### src/rtl/mac_accumulator_if.sv
// mac_accumulator_if: operand-in and result-out valid/ready handshakes of the MAC stage.
interface mac_accumulator_if #(
   parameter int DATA_W = 8,
   parameter int ACC_W  = 16
);
   logic              in_valid;
   logic              in_ready;
   logic [DATA_W-1:0] in_a;
   logic [DATA_W-1:0] in_b;
   logic              out_valid;
   logic              out_ready;
   logic [ACC_W-1:0]  out_acc;
   logic              overflow;
   modport master (output in_valid, in_a, in_b, out_ready,
                   input  in_ready, out_valid, out_acc, overflow);
   modport slave  (input  in_valid, in_a, in_b, out_ready,
                   output in_ready, out_valid, out_acc, overflow);
endinterface

### src/rtl/mac_accumulator.sv
// mac_accumulator: iterative shift-add multiplier feeding an N_TERMS accumulator with
// valid/ready operand input and result output.
module eightbit_adder (
   input  logic [7:0] i_a,
   input  logic [7:0] i_b,
   input  logic       i_ci,
   output logic [7:0] o_s,
   output logic       o_co
);
   assign {o_co, o_s} = {1'b0, i_a} + {1'b0, i_b} + {8'd0, i_ci};
endmodule

module mac_accumulator #(
   parameter int DATA_W  = 8,
   parameter int ACC_W   = 16,
   parameter int N_TERMS = 4
) (
   input  logic                clk,
   input  logic                rst_n,
   input  logic                clear,
   mac_accumulator_if.slave    bus
);
   localparam int PW = 2 * DATA_W;
   localparam int NS = (DATA_W + 7) / 8;
   localparam int SW = NS * 8;
   localparam int CW = $clog2(N_TERMS + 1);
   localparam int KW = $clog2(DATA_W + 1);

   typedef enum logic [1:0] {IDLE, MUL, ACC, OUT} state_t;

   state_t            r_state, w_next;
   logic [DATA_W-1:0] r_a, r_b;
   logic [PW-1:0]     r_prod;
   logic [ACC_W-1:0]  r_acc, r_out_acc;
   logic [CW-1:0]     r_cnt;
   logic [KW-1:0]     r_step;
   logic              r_ovf;
   logic [SW-1:0]     w_x, w_y, w_s;
   logic [NS:0]       w_c;
   logic [SW:0]       w_full;
   logic [ACC_W:0]    w_acc_sum;
   logic              w_accept, w_take, w_last, w_done;

   // Upper half of the partial product plus the gated multiplicand, rippled through byte slices
   assign w_x    = SW'(r_prod[PW-1:DATA_W]);
   assign w_y    = r_b[0] ? SW'(r_a) : '0;
   assign w_c[0] = 1'b0;
   for (genvar g = 0; g < NS; g++) begin : g_add
      eightbit_adder u_add (
         .i_a  (w_x[8*g +: 8]),
         .i_b  (w_y[8*g +: 8]),
         .i_ci (w_c[g]),
         .o_s  (w_s[8*g +: 8]),
         .o_co (w_c[g+1])
      );
   end
   assign w_full    = {w_c[NS], w_s};
   assign w_acc_sum = {1'b0, r_acc} + (ACC_W+1)'(r_prod);

   assign bus.in_ready  = (r_state == IDLE) & ~clear;
   assign bus.out_valid = (r_state == OUT);
   assign bus.out_acc   = r_out_acc;
   assign bus.overflow  = r_ovf;

   assign w_accept = bus.in_valid & bus.in_ready;
   assign w_take   = bus.out_valid & bus.out_ready;
   assign w_last   = (r_step == KW'(DATA_W - 1));
   assign w_done   = (r_cnt == CW'(N_TERMS - 1));

   always_ff @(posedge clk or negedge rst_n)
      if (!rst_n) r_state <= IDLE;
      else        r_state <= w_next;

   always_comb begin
      w_next = r_state;
      case (r_state)
         IDLE:    w_next = w_accept ? MUL : IDLE;
         MUL:     w_next = w_last ? ACC : MUL;
         ACC:     w_next = w_done ? OUT : IDLE;
         OUT:     w_next = w_take ? IDLE : OUT;
         default: w_next = IDLE;
      endcase
      if (clear) w_next = IDLE;
   end

   always_ff @(posedge clk or negedge rst_n) begin
      if (!rst_n) begin
         r_a       <= '0;
         r_b       <= '0;
         r_prod    <= '0;
         r_step    <= '0;
         r_acc     <= '0;
         r_cnt     <= '0;
         r_ovf     <= 1'b0;
         r_out_acc <= '0;
      end else if (clear) begin
         r_step    <= '0;
         r_acc     <= '0;
         r_cnt     <= '0;
         r_ovf     <= 1'b0;
         r_out_acc <= '0;
      end else begin
         case (r_state)
            IDLE: if (w_accept) begin
               r_a    <= bus.in_a;
               r_b    <= bus.in_b;
               r_prod <= '0;
               r_step <= '0;
            end
            MUL: begin
               r_prod <= {w_full[DATA_W:0], r_prod[DATA_W-1:1]};
               r_b    <= r_b >> 1;
               r_step <= r_step + 1'b1;
            end
            ACC: begin
               r_acc <= w_acc_sum[ACC_W-1:0];
               r_ovf <= r_ovf | w_acc_sum[ACC_W];
               r_cnt <= r_cnt + 1'b1;
               if (w_done) r_out_acc <= w_acc_sum[ACC_W-1:0];
            end
            OUT: if (w_take) begin
               r_acc     <= '0;
               r_cnt     <= '0;
               r_ovf     <= 1'b0;
               r_out_acc <= '0;
            end
            default: ;
         endcase
      end
   end
endmodule

### src/flat_wrapper.sv
// flat-port wrapper written by rule: the top's interface ports become plain ports
module mac_accumulator_flat 
#(
   parameter int DATA_W  = 8,
   parameter int ACC_W   = 16,
   parameter int N_TERMS = 4
)
  (clk, rst_n, clear, bus_in_valid, bus_in_a, bus_in_b, bus_out_ready, bus_in_ready, bus_out_valid, bus_out_acc, bus_overflow);
  mac_accumulator_if #(.DATA_W(DATA_W), .ACC_W(ACC_W)) bus_i ();
  input  logic clk;
  input  logic rst_n;
  input  logic clear;
  input wire logic [$bits(bus_i.in_valid)-1:0] bus_in_valid;
  input wire logic [$bits(bus_i.in_a)-1:0] bus_in_a;
  input wire logic [$bits(bus_i.in_b)-1:0] bus_in_b;
  input wire logic [$bits(bus_i.out_ready)-1:0] bus_out_ready;
  output wire logic [$bits(bus_i.in_ready)-1:0] bus_in_ready;
  output wire logic [$bits(bus_i.out_valid)-1:0] bus_out_valid;
  output wire logic [$bits(bus_i.out_acc)-1:0] bus_out_acc;
  output wire logic [$bits(bus_i.overflow)-1:0] bus_overflow;
  assign bus_i.in_valid = bus_in_valid;
  assign bus_i.in_a = bus_in_a;
  assign bus_i.in_b = bus_in_b;
  assign bus_i.out_ready = bus_out_ready;
  assign bus_in_ready = bus_i.in_ready;
  assign bus_out_valid = bus_i.out_valid;
  assign bus_out_acc = bus_i.out_acc;
  assign bus_overflow = bus_i.overflow;
  mac_accumulator #(.DATA_W(DATA_W), .ACC_W(ACC_W), .N_TERMS(N_TERMS)) u_core (.clk(clk), .rst_n(rst_n), .clear(clear), .bus(bus_i));
endmodule
### config.mk
export PLATFORM = ihp-sg13g2
export DESIGN_NAME = mac_accumulator_flat
export DESIGN_NICKNAME = d
export VERILOG_FILES = /design/src/rtl/mac_accumulator_if.sv /design/src/rtl/mac_accumulator.sv /design/src/flat_wrapper.sv
export SDC_FILE = /design/constraint.sdc
export NUM_CORES = 1
export LEC_CHECK = 0
export ABC_CLOCK_PERIOD_IN_PS = 4600
export BUFFER_PORTS_ARGS = -buffer_cell sg13g2_buf_2
export CAP_MARGIN = 5
export CORE_ASPECT_RATIO = 1.25
export CORE_MARGIN = 18
export CORE_UTILIZATION = 45
export DETAILED_ROUTE_END_ITERATION = 8
export HOLD_SLACK_MARGIN = 0.03
export PLACE_DENSITY = 0.75
export SLEW_MARGIN = 20
export SYNTH_ARGS = -nofsm -noshare
export SYNTH_HDL_FRONTEND = slang
export SYNTH_SLANG_ARGS = --single-unit
### constraint.sdc
create_clock -name clk -period 4.6 [get_ports clk]
set_clock_uncertainty 0.15 [all_clocks]
set_input_delay 0.46 -clock clk [delete_from_list [all_inputs] [get_ports clk]]
set_output_delay 0.46 -clock clk [all_outputs]
set_load 0.02 [all_outputs]
### ihp-sg13g2_excerpts/config.mk
# Excerpt of ihp-sg13g2/config.mk
# The design's config.mk overrides what is set with ?=.
export DONT_USE_CELLS += \
sg13g2_lgcp_1 \
sg13g2_sighold \
sg13g2_slgcp_1 \
sg13g2_dfrbp_2
export IO_PLACER_V ?= Metal2
export IO_PLACER_H ?= Metal3
export MIN_ROUTING_LAYER    ?= Metal2
export MAX_ROUTING_LAYER    ?= Metal5
### ihp-sg13g2_excerpts/tech.lef
# Excerpt of ihp-sg13g2/lef/sg13g2_tech.lef
LAYER Metal1
  TYPE ROUTING ;
  DIRECTION HORIZONTAL ;
  PITCH 0.42 ;
  WIDTH 0.16 ;
END Metal1
LAYER Metal2
  TYPE ROUTING ;
  DIRECTION VERTICAL ;
  PITCH 0.48 ;
  WIDTH 0.20 ;
END Metal2
LAYER Metal3
  TYPE ROUTING ;
  DIRECTION HORIZONTAL ;
  PITCH 0.42 ;
  WIDTH 0.20 ;
END Metal3
LAYER Metal4
  TYPE ROUTING ;
  DIRECTION VERTICAL ;
  PITCH 0.48 ;
  WIDTH 0.20 ;
END Metal4
LAYER Metal5
  TYPE ROUTING ;
  DIRECTION HORIZONTAL ;
  PITCH 0.42 ;
  WIDTH 0.20 ;
END Metal5
# Excerpt of ihp-sg13g2/lef/sg13g2_stdcell.lef
SITE CoreSite
  CLASS CORE ;
  SIZE 0.48 BY 3.78 ;
END CoreSite
### ihp-sg13g2_excerpts/setRC.tcl
# Excerpt of ihp-sg13g2/setRC.tcl
# Resistance in kohm and capacitance in pF, per um of wire. Final timing uses extracted values instead.
set_layer_rc -layer Metal2 -resistance 2.53519E-03 -capacitance 1.69121E-04
set_layer_rc -layer Metal3 -resistance 1.54329E-03 -capacitance 1.82832E-04
set_layer_rc -layer Metal4 -resistance 6.31424E-04 -capacitance 1.66454E-04
set_layer_rc -layer Metal5 -resistance 6.84051E-04 -capacitance 8.57431E-05
set_wire_rc -signal -resistance 2.07259E-03 -capacitance 1.73072E-04
set_wire_rc -clock -resistance 2.48603E-03 -capacitance 1.44812E-04
### ihp-sg13g2_excerpts/cells.lib
/* Excerpt of the cell library that the flow read, with its values unchanged. It holds, for a
   selection of cell families, the type with the most instances after synthesis of the first run.
   Some cells of the worst setup path after layout of the first run are included. Delay tables are
   given for some arcs of that path. Further tables are examples, with their first few index points
   only. Other cells, attributes and tables are omitted. */
/* ihp-sg13g2/lib/sg13g2_stdcell_typ_1p20V_25C.lib */
library (sg13g2_stdcell_typ_1p20V_25C) {
  delay_model : table_lookup;
  capacitive_load_unit (1,pf);
  leakage_power_unit : "1pW";
  time_unit : "1ns";
  voltage_unit : "1V";
  nom_temperature : 25;
  nom_voltage : 1.2;
  operating_conditions (sg13g2_stdcell_typ_1p20V_25C) {
    process : 1;
    temperature : 25;
    voltage : 1.2;
  }
  lu_table_template (TIMING_DELAY_7x7ds1) {
    variable_1 : input_net_transition;
    variable_2 : total_output_net_capacitance;
  }
  power_lut_template (passive_POWER_7x1ds1) {
    variable_1 : input_transition_time;
  }
  cell (sg13g2_a21oi_2) {
    area : 14.5152;
    pin (Y) {
      direction : "output";
      function : "!((A1*A2)+B1)";
      timing () {
        related_pin : "A2";
        timing_sense : negative_unate;
        timing_type : combinational;
        cell_rise (TIMING_DELAY_7x7ds1) {
          index_1 ("0.0186, 0.0966, 0.174, 0.3294, 0.6408, 1.263, 2.5074");
          index_2 ("0.001, 0.0468, 0.078, 0.1296, 0.216, 0.36, 0.6");
          values ( \
            "0.0509954, 0.185723, 0.276053, 0.425305, 0.674506, 1.09062, 1.78287", \
            "0.0785486, 0.218856, 0.309313, 0.458601, 0.708429, 1.12431, 1.81796", \
            "0.0945351, 0.246691, 0.338073, 0.487466, 0.737381, 1.15398, 1.84574", \
            "0.115043, 0.29586, 0.39299, 0.545452, 0.796008, 1.21197, 1.90491", \
            "0.139365, 0.374467, 0.487033, 0.653668, 0.913164, 1.33236, 2.02566", \
            "0.166534, 0.485578, 0.62723, 0.82579, 1.11708, 1.55978, 2.26214", \
            "0.203125, 0.633946, 0.824522, 1.08217, 1.43557, 1.9471, 2.70491" \
          );
        }
      }
    }
    pin (A1) {
      direction : "input";
      capacitance : 0.00581304;
    }
    pin (A2) {
      direction : "input";
      capacitance : 0.00608028;
    }
    pin (B1) {
      direction : "input";
      capacitance : 0.00564011;
    }
  }
  cell (sg13g2_dfrbpq_1) {
    area : 48.9888;
    cell_leakage_power : 510.516;
    pin (Q) {
      direction : "output";
      function : "IQ";
      timing () {
        related_pin : "CLK";
        timing_sense : non_unate;
        timing_type : rising_edge;
        cell_rise (TIMING_DELAY_7x7ds1) {
          index_1 ("0.0186, 0.0966, 0.174, 0.3294, 0.6408, 1.263, 2.5074");
          index_2 ("0.001, 0.0234, 0.039, 0.0648, 0.108, 0.18, 0.3");
          values ( \
            "0.156312, 0.221556, 0.264872, 0.336742, 0.456284, 0.655461, 0.98727", \
            "0.193883, 0.259702, 0.303134, 0.374646, 0.494267, 0.693571, 1.02603", \
            "0.219552, 0.28525, 0.328671, 0.400172, 0.519756, 0.718981, 1.05283", \
            "0.258003, 0.323679, 0.367198, 0.438686, 0.558207, 0.75734, 1.0894", \
            "0.313349, 0.378983, 0.422406, 0.494019, 0.613563, 0.812697, 1.14462", \
            "0.389671, 0.455303, 0.498808, 0.570266, 0.689911, 0.889149, 1.22102", \
            "0.492522, 0.55849, 0.601935, 0.673454, 0.793027, 0.992345, 1.32417" \
          );
        }
      }
    }
    pin (CLK) {
      direction : "input";
      capacitance : 0.00276968;
      internal_power () {
        rise_power (passive_POWER_7x1ds1) {
          index_1 ("0.0186, 0.0966");
          values ( \
            "0.0110468, 0.0106605" \
          );
        }
      }
    }
    pin (D) {
      direction : "input";
      capacitance : 0.00141962;
    }
    pin (RESET_B) {
      direction : "input";
      capacitance : 0.00508666;
    }
    ff (IQ,IQN) {
      clear : "RESET_B'";
      clocked_on : "CLK";
      next_state : "D";
    }
  }
  cell (sg13g2_nand2_1) {
    area : 7.2576;
    cell_leakage_power : 81.2456;
    pin (Y) {
      direction : "output";
      function : "!(A*B)";
    }
    pin (A) {
      direction : "input";
      capacitance : 0.00288593;
    }
    pin (B) {
      direction : "input";
      capacitance : 0.00297812;
    }
  }
  cell (sg13g2_nand4_1) {
    area : 10.8864;
    pin (Y) {
      direction : "output";
      function : "!(A*B*C*D)";
      timing () {
        related_pin : "D";
        timing_sense : negative_unate;
        timing_type : combinational;
        cell_fall (TIMING_DELAY_7x7ds1) {
          index_1 ("0.0186, 0.0966, 0.174, 0.3294, 0.6408, 1.263, 2.5074");
          index_2 ("0.001, 0.0234, 0.039, 0.0648, 0.108, 0.18, 0.3");
          values ( \
            "0.0829563, 0.26089, 0.383439, 0.585524, 0.924268, 1.4886, 2.429", \
            "0.108794, 0.289985, 0.412895, 0.615797, 0.954387, 1.51909, 2.45905", \
            "0.1265, 0.313436, 0.436884, 0.639755, 0.978807, 1.54337, 2.48389", \
            "0.15249, 0.354015, 0.480567, 0.684932, 1.02435, 1.58912, 2.53059", \
            "0.187634, 0.422377, 0.557601, 0.77073, 1.11463, 1.68012, 2.62139", \
            "0.228723, 0.531543, 0.685669, 0.918641, 1.28188, 1.86062, 2.80524", \
            "0.284925, 0.693449, 0.885356, 1.15815, 1.56272, 2.18255, 3.1595" \
          );
        }
      }
    }
    pin (A) {
      direction : "input";
      capacitance : 0.00287103;
    }
    pin (B) {
      direction : "input";
      capacitance : 0.00301034;
    }
    pin (C) {
      direction : "input";
      capacitance : 0.00302907;
    }
    pin (D) {
      direction : "input";
      capacitance : 0.00299934;
    }
  }
  cell (sg13g2_nor2_1) {
    area : 7.2576;
    cell_leakage_power : 82.9235;
    pin (Y) {
      direction : "output";
      function : "!(A+B)";
    }
    pin (A) {
      direction : "input";
      capacitance : 0.00304068;
    }
    pin (B) {
      direction : "input";
      capacitance : 0.00291906;
    }
  }
  cell (sg13g2_o21ai_1) {
    area : 9.072;
    cell_leakage_power : 126.64;
    pin (Y) {
      direction : "output";
      function : "!((A1+A2)*B1)";
    }
    pin (A1) {
      direction : "input";
      capacitance : 0.00337155;
    }
    pin (A2) {
      direction : "input";
      capacitance : 0.0033406;
    }
    pin (B1) {
      direction : "input";
      capacitance : 0.00320963;
    }
  }
  cell (sg13g2_xnor2_1) {
    area : 14.5152;
    cell_leakage_power : 194.767;
    pin (Y) {
      direction : "output";
      function : "!(A^B)";
    }
    pin (A) {
      direction : "input";
      capacitance : 0.00562179;
    }
    pin (B) {
      direction : "input";
      capacitance : 0.00508831;
    }
  }
}
# == Word-level counts from Yosys, hierarchy flattened ==
# Cells that the tools add are included.
# totals
out_inout_bits,19
word_cells,62
register_bits,74
inputBits,21
# classes
n_bitwise,5
addsub,4
n_eq_ne,9
mux,26
reduce_logical,9
# ops
op,n
case mux 16 bit (2 select lines),3
two-way mux 16 bit,5
adder 16 x 16 -> 17 bit,1
two-way mux 8 bit,2
case mux 8 bit (2 select lines),1
adder 8 x 8 -> 9 bit,1
AND reduction 3 bit,3
two-way mux 2 bit,4
two-way mux 4 bit,2
case mux 2 bit (4 select lines),1
case mux 4 bit (2 select lines),1
two-way mux 3 bit,2
inequality test 3 x 2 -> 1 bit (second input constant),2
case mux 3 bit (2 select lines),1
nonzero test 3 bit,2
adder 4 x 1 -> 4 bit (second input constant),1
equality test 2 bit (second input constant),2
equality test 4 x 3 -> 1 bit (second input constant),1
AND reduction 2 bit,2
adder 3 x 1 -> 3 bit (second input constant),1
AND 1 bit,3
equality test 3 x 2 -> 1 bit (second input constant),1
two-way mux 1 bit,3
inequality test 3 bit (second input constant),1
7 further kinds,7

# == Longest topological paths before layout ==
# Gate-level depths: netlist of the first run.
# logic_depth
word_depth,6
mapped_depth,11
ltp_nobuf,9

# == Modules after synthesis ==
# From an unflattened synthesis of the first run, not the netlist that was laid out.
# hier_totals
hier_cells,579
area_unflattened_um2,8488.7
# modules_own_cells
module,area_each_um2,instances,seq_area_each_um2,cells_each
mac_accumulator,7661.3,1,3625.2,498
eightbit_adder,827.3,1,0.0,81

# == Worst setup path after synthesis of the first run ==
# Ideal clock, no wire load.
# synth_path
path_type,input to register
startpoint,input port clear
endpoint,"register u_core.r_out_acc[11], in the netlist u_core.bus.out_acc[11]"
path_stages,9
setup_slack_ps,2925
arrival_ps,1399
required_time_ps,4324
setup_time_ps,126
n_path_buf,4
cell_sequence,buf_1 nor2b_1 nand2b_1 buf_1 o21ai_1 buf_1 nand2b_1 buf_1 o21ai_1
# synth_between
elab_chain_cells,2
word_cells_on_any_way,5
cone_classes,eq/ne: 2; mux: 1; reduce/logical: 2
# synth_lines
element,line_no,rtl
from (decl),flat_wrapper.sv:12,input logic clear;
"inequality test 3 x 2 -> 1 bit (no line), or another cell as far along",n/a,
AND reduction 3 bit (no line),n/a,
to (signal assigned),mac_accumulator.sv:119,if (w_done) r_out_acc <= w_acc_sum[ACC_W-1:0];
to (decl),mac_accumulator.sv:34,"logic [ACC_W-1:0] r_acc, r_out_acc;"
# Parallel ways exist; a longest one is shown, timed or not.
# A chain may end at the register's enable or synchronous reset.

# == Worst setup path after layout of the first run ==
# layout_path
startpoint,register u_core.r_prod[6]
endpoint,"register u_core.r_out_acc[14], in the netlist u_core.bus.out_acc[14]"
# layout_between
elab_chain_cells,4
# layout_lines
element,line_no,rtl
from (decl),mac_accumulator.sv:33,logic [PW-1:0] r_prod;
from (signal assigned),mac_accumulator.sv:111,"r_prod <= {w_full[DATA_W:0], r_prod[DATA_W-1:1]};"
adder 16 x 16 -> 17 bit,mac_accumulator.sv:58,"assign w_acc_sum = {1'b0, r_acc} + (ACC_W+1)'(r_prod);"
two-way mux 16 bit,mac_accumulator.sv:119,
case mux 16 bit (2 select lines),mac_accumulator.sv:103,case (r_state)
two-way mux 16 bit,mac_accumulator.sv:96,end else if (clear) begin
# Every way passes these cells. The select of a mux whose other input is x is not followed.

# == The excerpt's cells in the synthesized netlist of the first run ==
# synth_cell_usage
lib_cell,n,total_area_um2
dfrbpq_1,74,3625.2
o21ai_1,74,671.3
nand2_1,74,537.1
xnor2_1,31,450.0
nor2_1,29,210.5
nand4_1,5,54.4
a21oi_2,4,58.1
other types (30),238,2643.0
all cells,529,8249.5

# == Worst setup path after layout of the first run, arc by arc ==
# Extracted parasitics: loads include the wires, and delays are computed at the effective capacitance, not at the whole load.
# layout_launch
path_type,register to register
launch_clock_arrival_ns,0.2996
# layout_path_arcs
lib_cell,arc,edges,wire_delay_in_ns,in_slew_ns,fanout,output_load_pF,cell_delay_ns
dfrbpq_1,CLK to Q,rise to rise,0.0000,0.0283,3,0.0162,0.2052
buf_1,A to X,rise to rise,0.0003,0.0740,7,0.0338,0.1681
xnor2_1,B to Y,rise to fall,0.0006,0.1434,1,0.0068,0.1066
nor4_2,D to Y,fall to rise,0.0001,0.0686,1,0.0044,0.0987
nand4_1,D to Y,rise to fall,0.0000,0.1035,3,0.0141,0.2166
and4_1,C to X,fall to fall,0.0002,0.1905,2,0.0082,0.1622
or3_2,A to X,fall to fall,0.0001,0.0407,3,0.0217,0.2158
a21oi_2,A2 to Y,fall to rise,0.0004,0.0689,1,0.0099,0.0957
xnor2_1,B to Y,rise to rise,0.0002,0.0694,3,0.0141,0.1464
xnor2_1,B to Y,rise to rise,0.0002,0.1469,1,0.0126,0.1655
o21ai_1,A2 to Y,rise to fall,0.0002,0.1435,1,0.0028,0.0795
# layout_path_end
arrival_ns,1.9622
required_time_ns,4.6284
setup_slack_ns,2.6662

==> results of run 1 <==
==> area by class of cell <==
class                      count  area, sq um
fill                        1025         8790
sequential                    74         3630
timing repair buffer          74          608
clock buffer                  17          749
clock inverter                 6         32.7
inverter                      27          147
multi-input combinational    379         3810
==> tightest hold or removal path: stages (launching register included) <==
cell and delay (ns):
sg13g2_dfrbpq_1 0.18, sg13g2_nand2_1 0.04, sg13g2_o21ai_1 0.04
==> worst min path at each step <==
| stage | cells past startpoint | startpoint | to |
|---|---|---|---|
| final | 2 | u_core.r_b[6] | u_core.r_b[6] |
| after global routing | 2 | u_core.bus.out_acc[1] | u_core.bus.out_acc[1] |
| after CTS | 2 | u_core.bus.out_acc[1] | u_core.bus.out_acc[1] |
| after detailed placement | 2 | u_core.bus.out_acc[1] | u_core.bus.out_acc[1] |
| after global placement | 2 | u_core.r_b[5] | u_core.r_b[5] |
| after floorplan | 2 | u_core.r_b[1] | u_core.r_b[1] |
==> synth_stat cells (2+ instances only) <==
| cell | count | area, sq um |
|---|---|---|
| sg13g2_dfrbpq_1 | 74 | 3630 |
| sg13g2_nand2_1 | 74 | 537 |
| sg13g2_o21ai_1 | 74 | 671 |
| sg13g2_xnor2_1 | 31 | 450 |
| sg13g2_nor2_1 | 29 | 210 |
| sg13g2_inv_1 | 27 | 147 |
| sg13g2_a21oi_1 | 25 | 227 |
| sg13g2_buf_1 | 21 | 152 |
| sg13g2_buf_4 | 17 | 247 |
| sg13g2_a22oi_1 | 16 | 174 |
| sg13g2_nand3_1 | 16 | 145 |
| sg13g2_a21o_1 | 12 | 152 |
| sg13g2_nor2b_1 | 12 | 109 |
| sg13g2_xor2_1 | 12 | 174 |
| sg13g2_and2_1 | 10 | 90.7 |
| sg13g2_mux2_1 | 10 | 181 |
| sg13g2_nor3_1 | 10 | 90.7 |
| sg13g2_buf_8 | 9 | 212 |
| sg13g2_a221oi_1 | 7 | 102 |
| sg13g2_nand4_1 | 5 | 54.4 |
| sg13g2_or2_1 | 5 | 45.4 |
| sg13g2_a21oi_2 | 4 | 58.1 |
| sg13g2_nand2b_1 | 4 | 36.3 |
| sg13g2_or3_1 | 4 | 50.8 |
| sg13g2_nor2_2 | 3 | 32.7 |
| sg13g2_nor4_1 | 3 | 32.7 |
| sg13g2_and3_1 | 2 | 25.4 |
| sg13g2_and4_1 | 2 | 29.0 |
| sg13g2_nand3b_1 | 2 | 25.4 |
| sg13g2_nor3_2 | 2 | 32.7 |
==> sequential cells by signal (all words and copies together) (netlist names) <==
| signal | count |
|---|---|
| u_core.r_b | 8 |
| u_core.r_a | 8 |
| u_core.r_acc | 16 |
| u_core.bus.out_acc | 16 |
| u_core.r_state | 2 |
| u_core.r_step | 4 |
| u_core.bus.overflow | 1 |
| u_core.r_cnt | 3 |
| u_core.r_prod | 16 |
==> report_power, final <==
part,switching [mW],total (mW),internal (mW)
sequential,0.0506,1.01,0.961
combinational,0.123,0.216,0.0924
clock,0.218,0.742,0.524
==> logic make-up (layout without fill, tap and decap cells) <==
kind of cell	after synthesis	in the layout	synth area share
mux	10	10	0.0220
flops	74	74	0.439
simple gates	188	188	0.197
xor+xnor	43	43	0.0757
compound gates	138	138	0.168
buf+inv	76	124	0.0985
==> layer usage <==
metal	part of all wire	up-vias
Metal3	0.41	114
Metal4	0.060	0
Metal1	-	1931
Metal2	0.53	1715
Metal5	0	-
==> through the flow <==
step                instance area (sq um)  total power, mW  std cells
CTS                                  8970             1.98        577
global route                         8970             2.04        577
detailed placement                   8190             1.23        554
finish                               8970             1.97        577
global placement                     8190             1.22        554
floorplan                            8250             1.18        529
==> impl_summary.log, run 1 <==
[metrics] outcome: complete, but fails checks
[metrics] violated checks: fanout limit
[metrics] GRT Metal3 Usage: 0.0984
[metrics] wire length per cell after detailed routing: 24.1 um
[metrics] reg2reg start: u_core.r_prod[6]
[metrics] diodes inserted: 0
[metrics] Chip Height: 187 um
[metrics] antenna violation net count after detailed routing: 0
[metrics] CTS H-Tree Depth: 4
[metrics] Clock Path Buffers: 2
[metrics] flops & latches, synth: 74
[metrics] number of buffers and inverters on the critical path: 1
[metrics] total wirelength of the detailed-routed design: 13.9 mm
[metrics] routed wire length on Metal3: 5.69 mm
[metrics] cell type of the slowest stage on the worst timing path: sg13g2_nand4_1
[metrics] Top Ports: 40
[metrics] buffers added on ports: 39
[metrics] DRT Pass-1 Iters: 4
[metrics] overall die area: 29400 sq um
[metrics] Worst VDD drop: 2.04 mV
[metrics] achievable clock frequency: 0.517 GHz
[metrics] worst setup slack before clock tree synthesis: 2.61 ns
[metrics] register-to-register setup slack: 2.67 ns
[metrics] DRT iter0 DRCs: 277
[metrics] fraction of the yosys area taken by sequential cells: 0.439
[metrics] Max Fanout on Critical Path: 7
[metrics] number of max-fanout violations in the final report: 1
[metrics] category of the worst setup path capture point: flop
[metrics] worst path cell trace: buf_1 -> xnor2_1 -> nor4_2 -> nand4_1 -> and4_1 -> or3_2 -> a21oi_2 -> xnor2_1 -> xnor2_1 -> o21ai_1
[metrics] total negative setup slack: 0 ns
[metrics] primary flip-flop cell chosen by synthesis mapping: sg13g2_dfrbpq_1
[metrics] family with the most delay on the worst path: simple AND/OR/NAND/NOR gates
[metrics] Worst Setup Slack, final: 2.67 ns
[metrics] via count of the first global-routing pass: 3754
[metrics] unrepaired setup endpoints after global routing: no
[metrics] combined area of all synthesized cells: 8250 sq um
[metrics] core area: 17800 sq um
[metrics] max incr delay on CP: 0.22 ns
[metrics] area added between synthesis and finish: 8.77%
[metrics] largest net degree at the start of global routing: 17
[metrics] gr busiest metal: Metal2
[metrics] vias after detailed routing: 3760
[metrics] endpoint of the worst register-to-register path: u_core.bus.out_acc[14]
[metrics] Metal4 GRT Util: 0.00877
[metrics] synthesized netlist net count: 550
[metrics] DP Wirelength: 10.8 mm
[metrics] cell type with the highest occurrence count on the critical path: sg13g2_xnor2_1
[metrics] worst hold slack across all endpoints: 0.132 ns
[metrics] number of hold violations in the final report: 0
[metrics] Yosys warning total: 1
[metrics] clock-pin slew on the worst setup and hold paths: 0.03 ns
[metrics] worst hold path class: flop to flop
[metrics] worst path arrival time: 1.96 ns
[metrics] PD cells: 219 nW/um^2
[metrics] Metal2 layer wirelength in the final routing: 7.38 mm
[metrics] Metal2 usage: 0.171
[metrics] Gate Count Post-Synth: 529
[metrics] number of placement rows: 39
[metrics] most used cells in the layout excluding fill and tap cells: 74 x sg13g2_nand2_1, 74 x sg13g2_o21ai_1, 74 x sg13g2_dfrbpq_1
[metrics] Tightest Pin Transition: 0.307 ns
[metrics] max-slew headroom at the worst pin: 0.878
[metrics] fin. max-slew vios: 0
[metrics] Chip Width: 157 um
[metrics] clock sinks: 74
[metrics] synthesized area per cell: 15.6 sq um
[metrics] worst-case reg-to-reg path depth: 10
[metrics] routed via count divided by cell count: 6.52
[metrics] source of the critical timing path: u_core.r_prod[6]
[metrics] Setup Viol. Count Final: 0
[metrics] Skew-Pair Late Insertion Delay: 0.30 ns
[metrics] final core utilization: 0.505
[metrics] antenna violations before repair: 0
[metrics] GRT overflow: 0
[metrics] total global routing track utilization: 0.0677
[metrics] number of clock buffers inserted by TritonCTS: 17
[metrics] fin crit share: 0.420
[metrics] start-to-end type of the worst setup path: flop to flop
[metrics] CTS tree: built
[metrics] number of remaining DRC errors: 0
[metrics] Critical Path Sink: u_core.bus.out_acc[14]
[metrics] Levels on crit path: 10
[metrics] CTS Hold Bufs: 0
[metrics] wire length on Metal4: 834 um
[metrics] Final min period: 1.93 ns
[metrics] Final Net Count: 594
[metrics] fraction of final layout cells sized beyond drive strength 1: 0.120
[metrics] library cells used by synthesis: 37
[metrics] RD Place Congestion: 0.506
[metrics] first-pass GRT wire length: 23.2 mm
[metrics] count of cells resized by post-cts repair: 0
[metrics] Max-Cap Viols: 0
[metrics] tap cell count: 0
[metrics] number of buffers inserted to repair setup after CTS: 0
[metrics] Root Buffer: sg13g2_buf_8
[metrics] kind of launch point of the worst setup path: flop
[metrics] Req. time, crit path: 4.63 ns
[metrics] initial cell density of the core: 0.465
[metrics] leakage dissipation: 600 nW
Power figures use the tool's default switching activity.
==> run 2: changes to the inputs <==
- ABC_CLOCK_PERIOD_IN_PS: 4600 -> 1700
- PLACE_DENSITY: 0.75 -> 0.77
- clock period: 4.6 -> 1.7 ns (I/O delays scaled with it)
==> impl_summary.log, run 2 (synthesis gave the netlist of run 1 again) <==
[metrics] fraction of final layout cells sized beyond drive strength 1: 0.171 (+0.0510)
[metrics] Top Ports: 40 (unchanged)
[metrics] worst hold path class: input pin to asynchronous set/reset pin
[metrics] Setup Viol. Count Final: 4 (+4)
[metrics] commonest non-fill, non-tap cell in the layout: sg13g2_o21ai_1
[metrics] buffers added on ports: 39 (unchanged)
[metrics] area added between synthesis and finish: 18.0%
[metrics] Root Buffer: sg13g2_buf_8
[metrics] DRT iter0 DRCs: 277 (unchanged)
[metrics] PnR Total Power: 5.41 mW (+170%)
[metrics] CTS H-Tree Depth: 4 (unchanged)
[metrics] clock sinks: 74 (unchanged)
[metrics] number of placement rows: 39 (unchanged)
[metrics] Skew-Pair Late Insertion Delay: 0.29 ns (about the same)
[metrics] via count of the first global-routing pass: 3886 (+3.5%)
[metrics] kind of launch point of the worst setup path: flop
[metrics] routed via count divided by cell count: 6.25 (-4.1%)
[metrics] Metal2 layer wirelength in the final routing: 8.19 mm (+11%)
[metrics] antenna violation net count after detailed routing: 0 (unchanged)
[metrics] core area: 17800 sq um (unchanged)
[metrics] Chip Height: 187 um (unchanged)
[metrics] fin. max-slew vios: 0 (unchanged)
[metrics] number of clock buffers inserted by TritonCTS: 17 (unchanged)
[metrics] worst-case reg-to-reg path depth: 10 (unchanged)
[metrics] worst path arrival time: 1.73 ns (-0.23 ns)
[metrics] overall die area: 29400 sq um (unchanged)
[metrics] leakage dissipation: 573 nW (-4.4%)
[metrics] Max Fanout on Critical Path: 6 (-1)
[metrics] PD cells: 555 nW/um^2 (+150%)
[metrics] Final Net Count: 656 (+10%)
[metrics] source of the critical timing path: u_core.r_prod[6]
[metrics] max-slew headroom at the worst pin: 0.883 (+0.00525)
[metrics] unrepaired setup endpoints after global routing: yes
[metrics] outcome: complete, but fails checks
[metrics] largest net degree at the start of global routing: 17 (unchanged)
[metrics] routed wire length on Metal3: 6.04 mm (+6.0%)
[metrics] number of max-fanout violations in the final report: 1 (unchanged)
[metrics] diodes inserted: 0 (unchanged)
[metrics] DP Wirelength: 11.5 mm (+5.9%)
[metrics] GRT overflow: 0 (unchanged)
[metrics] Req. time, crit path: 1.72 ns (-2.91 ns)
[metrics] antenna violations before repair: 0 (unchanged)
[metrics] category of the worst setup path capture point: flop
[metrics] endpoint of the worst register-to-register path: u_core.r_acc[12]
[metrics] worst hold slack across all endpoints: 0.0653 ns (-0.0664 ns)
[metrics] violated checks: fanout limit, setup timing
[metrics] number of remaining DRC errors: 0 (unchanged)
[metrics] total global routing track utilization: 0.0709 (+0.00322)
[metrics] reg2reg start: u_core.r_prod[6]
[metrics] DRT Pass-1 Iters: 4 (unchanged)
[metrics] register-to-register setup slack: -0.009 ns (-2.68 ns)
[metrics] start-to-end type of the worst setup path: flop to flop
[metrics] wire length on Metal4: 1.15 mm (+38%)
[metrics] Chip Width: 157 um (unchanged)
[metrics] tap cell count: 0 (unchanged)
[metrics] Final Cell Area: 9740 sq um (+8.5%)
[metrics] Clock Path Buffers: 2 (unchanged)
[metrics] achievable clock frequency: 0.585 GHz (+13%)
[metrics] initial cell density of the core: 0.465 (unchanged)
[metrics] vias after detailed routing: 3992 (+6.2%)
[metrics] CTS tree: built
[metrics] Worst Setup Slack, final: -0.00908 ns (-2.68 ns)
[metrics] first-pass GRT wire length: 24.2 mm (+4.4%)
[metrics] total wirelength of the detailed-routed design: 15.4 mm (+11%)
[metrics] Worst VDD drop: 10.1 mV (+400%)
[metrics] number of hold violations in the final report: 0 (unchanged)
[metrics] Max-Cap Viols: 0 (unchanged)
[metrics] fin crit share: 1.01 (+0.585)
[metrics] wire length per cell after detailed routing: 24.1 um (-0.20%)
[metrics] RD Place Congestion: 0.504 (-0.30%)
[metrics] Tightest Pin Transition: 0.293 ns (-0.0132 ns)
[metrics] Post-Place Cell Area: 8460 sq um (+3.3%)
[metrics] Final min period: 1.71 ns (-0.225 ns)
[metrics] most used cells in the layout excluding fill and tap cells: 74 x sg13g2_o21ai_1, 72 x sg13g2_nand2_1, 66 x sg13g2_buf_1
[metrics] clock-pin slew on the worst setup and hold paths: 0.03 ns (about the same)
[run 2: changes by cell type in the layout (fill, tap and decap cells not counted), sizes merged]
cell	delta
dlygate4sd3	+18
buf	+44
[run 2: metrics by stage]
step | utilization | setup TNS [ns] | setup WS, ns | instances
after floorplan | - | 0 | 0.0758 | 529
after global placement | 0.476 | 0 | 0.0401 | 587
after detailed placement | 0.476 | -0.151 | -0.0398 | 587
after CTS | 0.539 | 0 | 0.00326 | 630
after global routing | 0.548 | -0.702 | -0.0984 | 639
final | 0.548 | -0.0226 | -0.00908 | 639
[run 2: layer usage]
layer	global-route usage	part of all wire	vias to the layer above
Metal1	-	-	2056
Metal2	0.176	0.53	1777
Metal3	0.105	0.39	159
Metal4	0.00922	0.075	0
Metal5	0	0	-
[run 2: power breakdown]
part | total (mW) | internal, mW | switching, mW
registers | 2.74 | 2.61 | 0.132
logic | 0.667 | 0.303 | 0.363
clock network | 2.00 | 1.42 | 0.585
[run 2: worst max-delay path by stage]
| stage | endpoint | slack (ns) |
|---|---|---|
| after floorplan | u_core.r_acc[15] | 0.08 |
| after global placement | u_core.r_acc[15] | 0.04 |
| after detailed placement | u_core.r_acc[14] | -0.04 |
| after CTS | u_core.r_acc[15] | 0.003 |
| after global routing | u_core.r_acc[15] | -0.1 |
| final | u_core.r_acc[12] | -0.009 |
[run 2: area by class of cell]
cell class	count	area [sq um]
inverter	27	147
sequential	74	3660
multi-input combinational	379	3870
timing repair buffer	136	1280
clock buffer	17	749
clock inverter	6	32.7
fill	953	8020
[run 2: critical path, stage by stage (launching register included)]
cell,delay [ns]
sg13g2_dfrbpq_2,0.21
sg13g2_buf_4,0.12
sg13g2_nand4_1,0.12
sg13g2_nand4_1,0.09
sg13g2_nand3_1,0.13
sg13g2_and4_1,0.13
sg13g2_or3_2,0.22
sg13g2_xnor2_1,0.16
sg13g2_o21ai_1,0.12
sg13g2_a22oi_1,0.09
sg13g2_inv_1,0.05
[run 2: repair_timing]
item                       4_1_cts  5_1_grt
hold endpoints to repair        18        0
pin swaps                        5       30
hold buffers                    18        0
gates resized for setup          3       29
setup endpoints to repair        9       21
setup buffers                    2       11
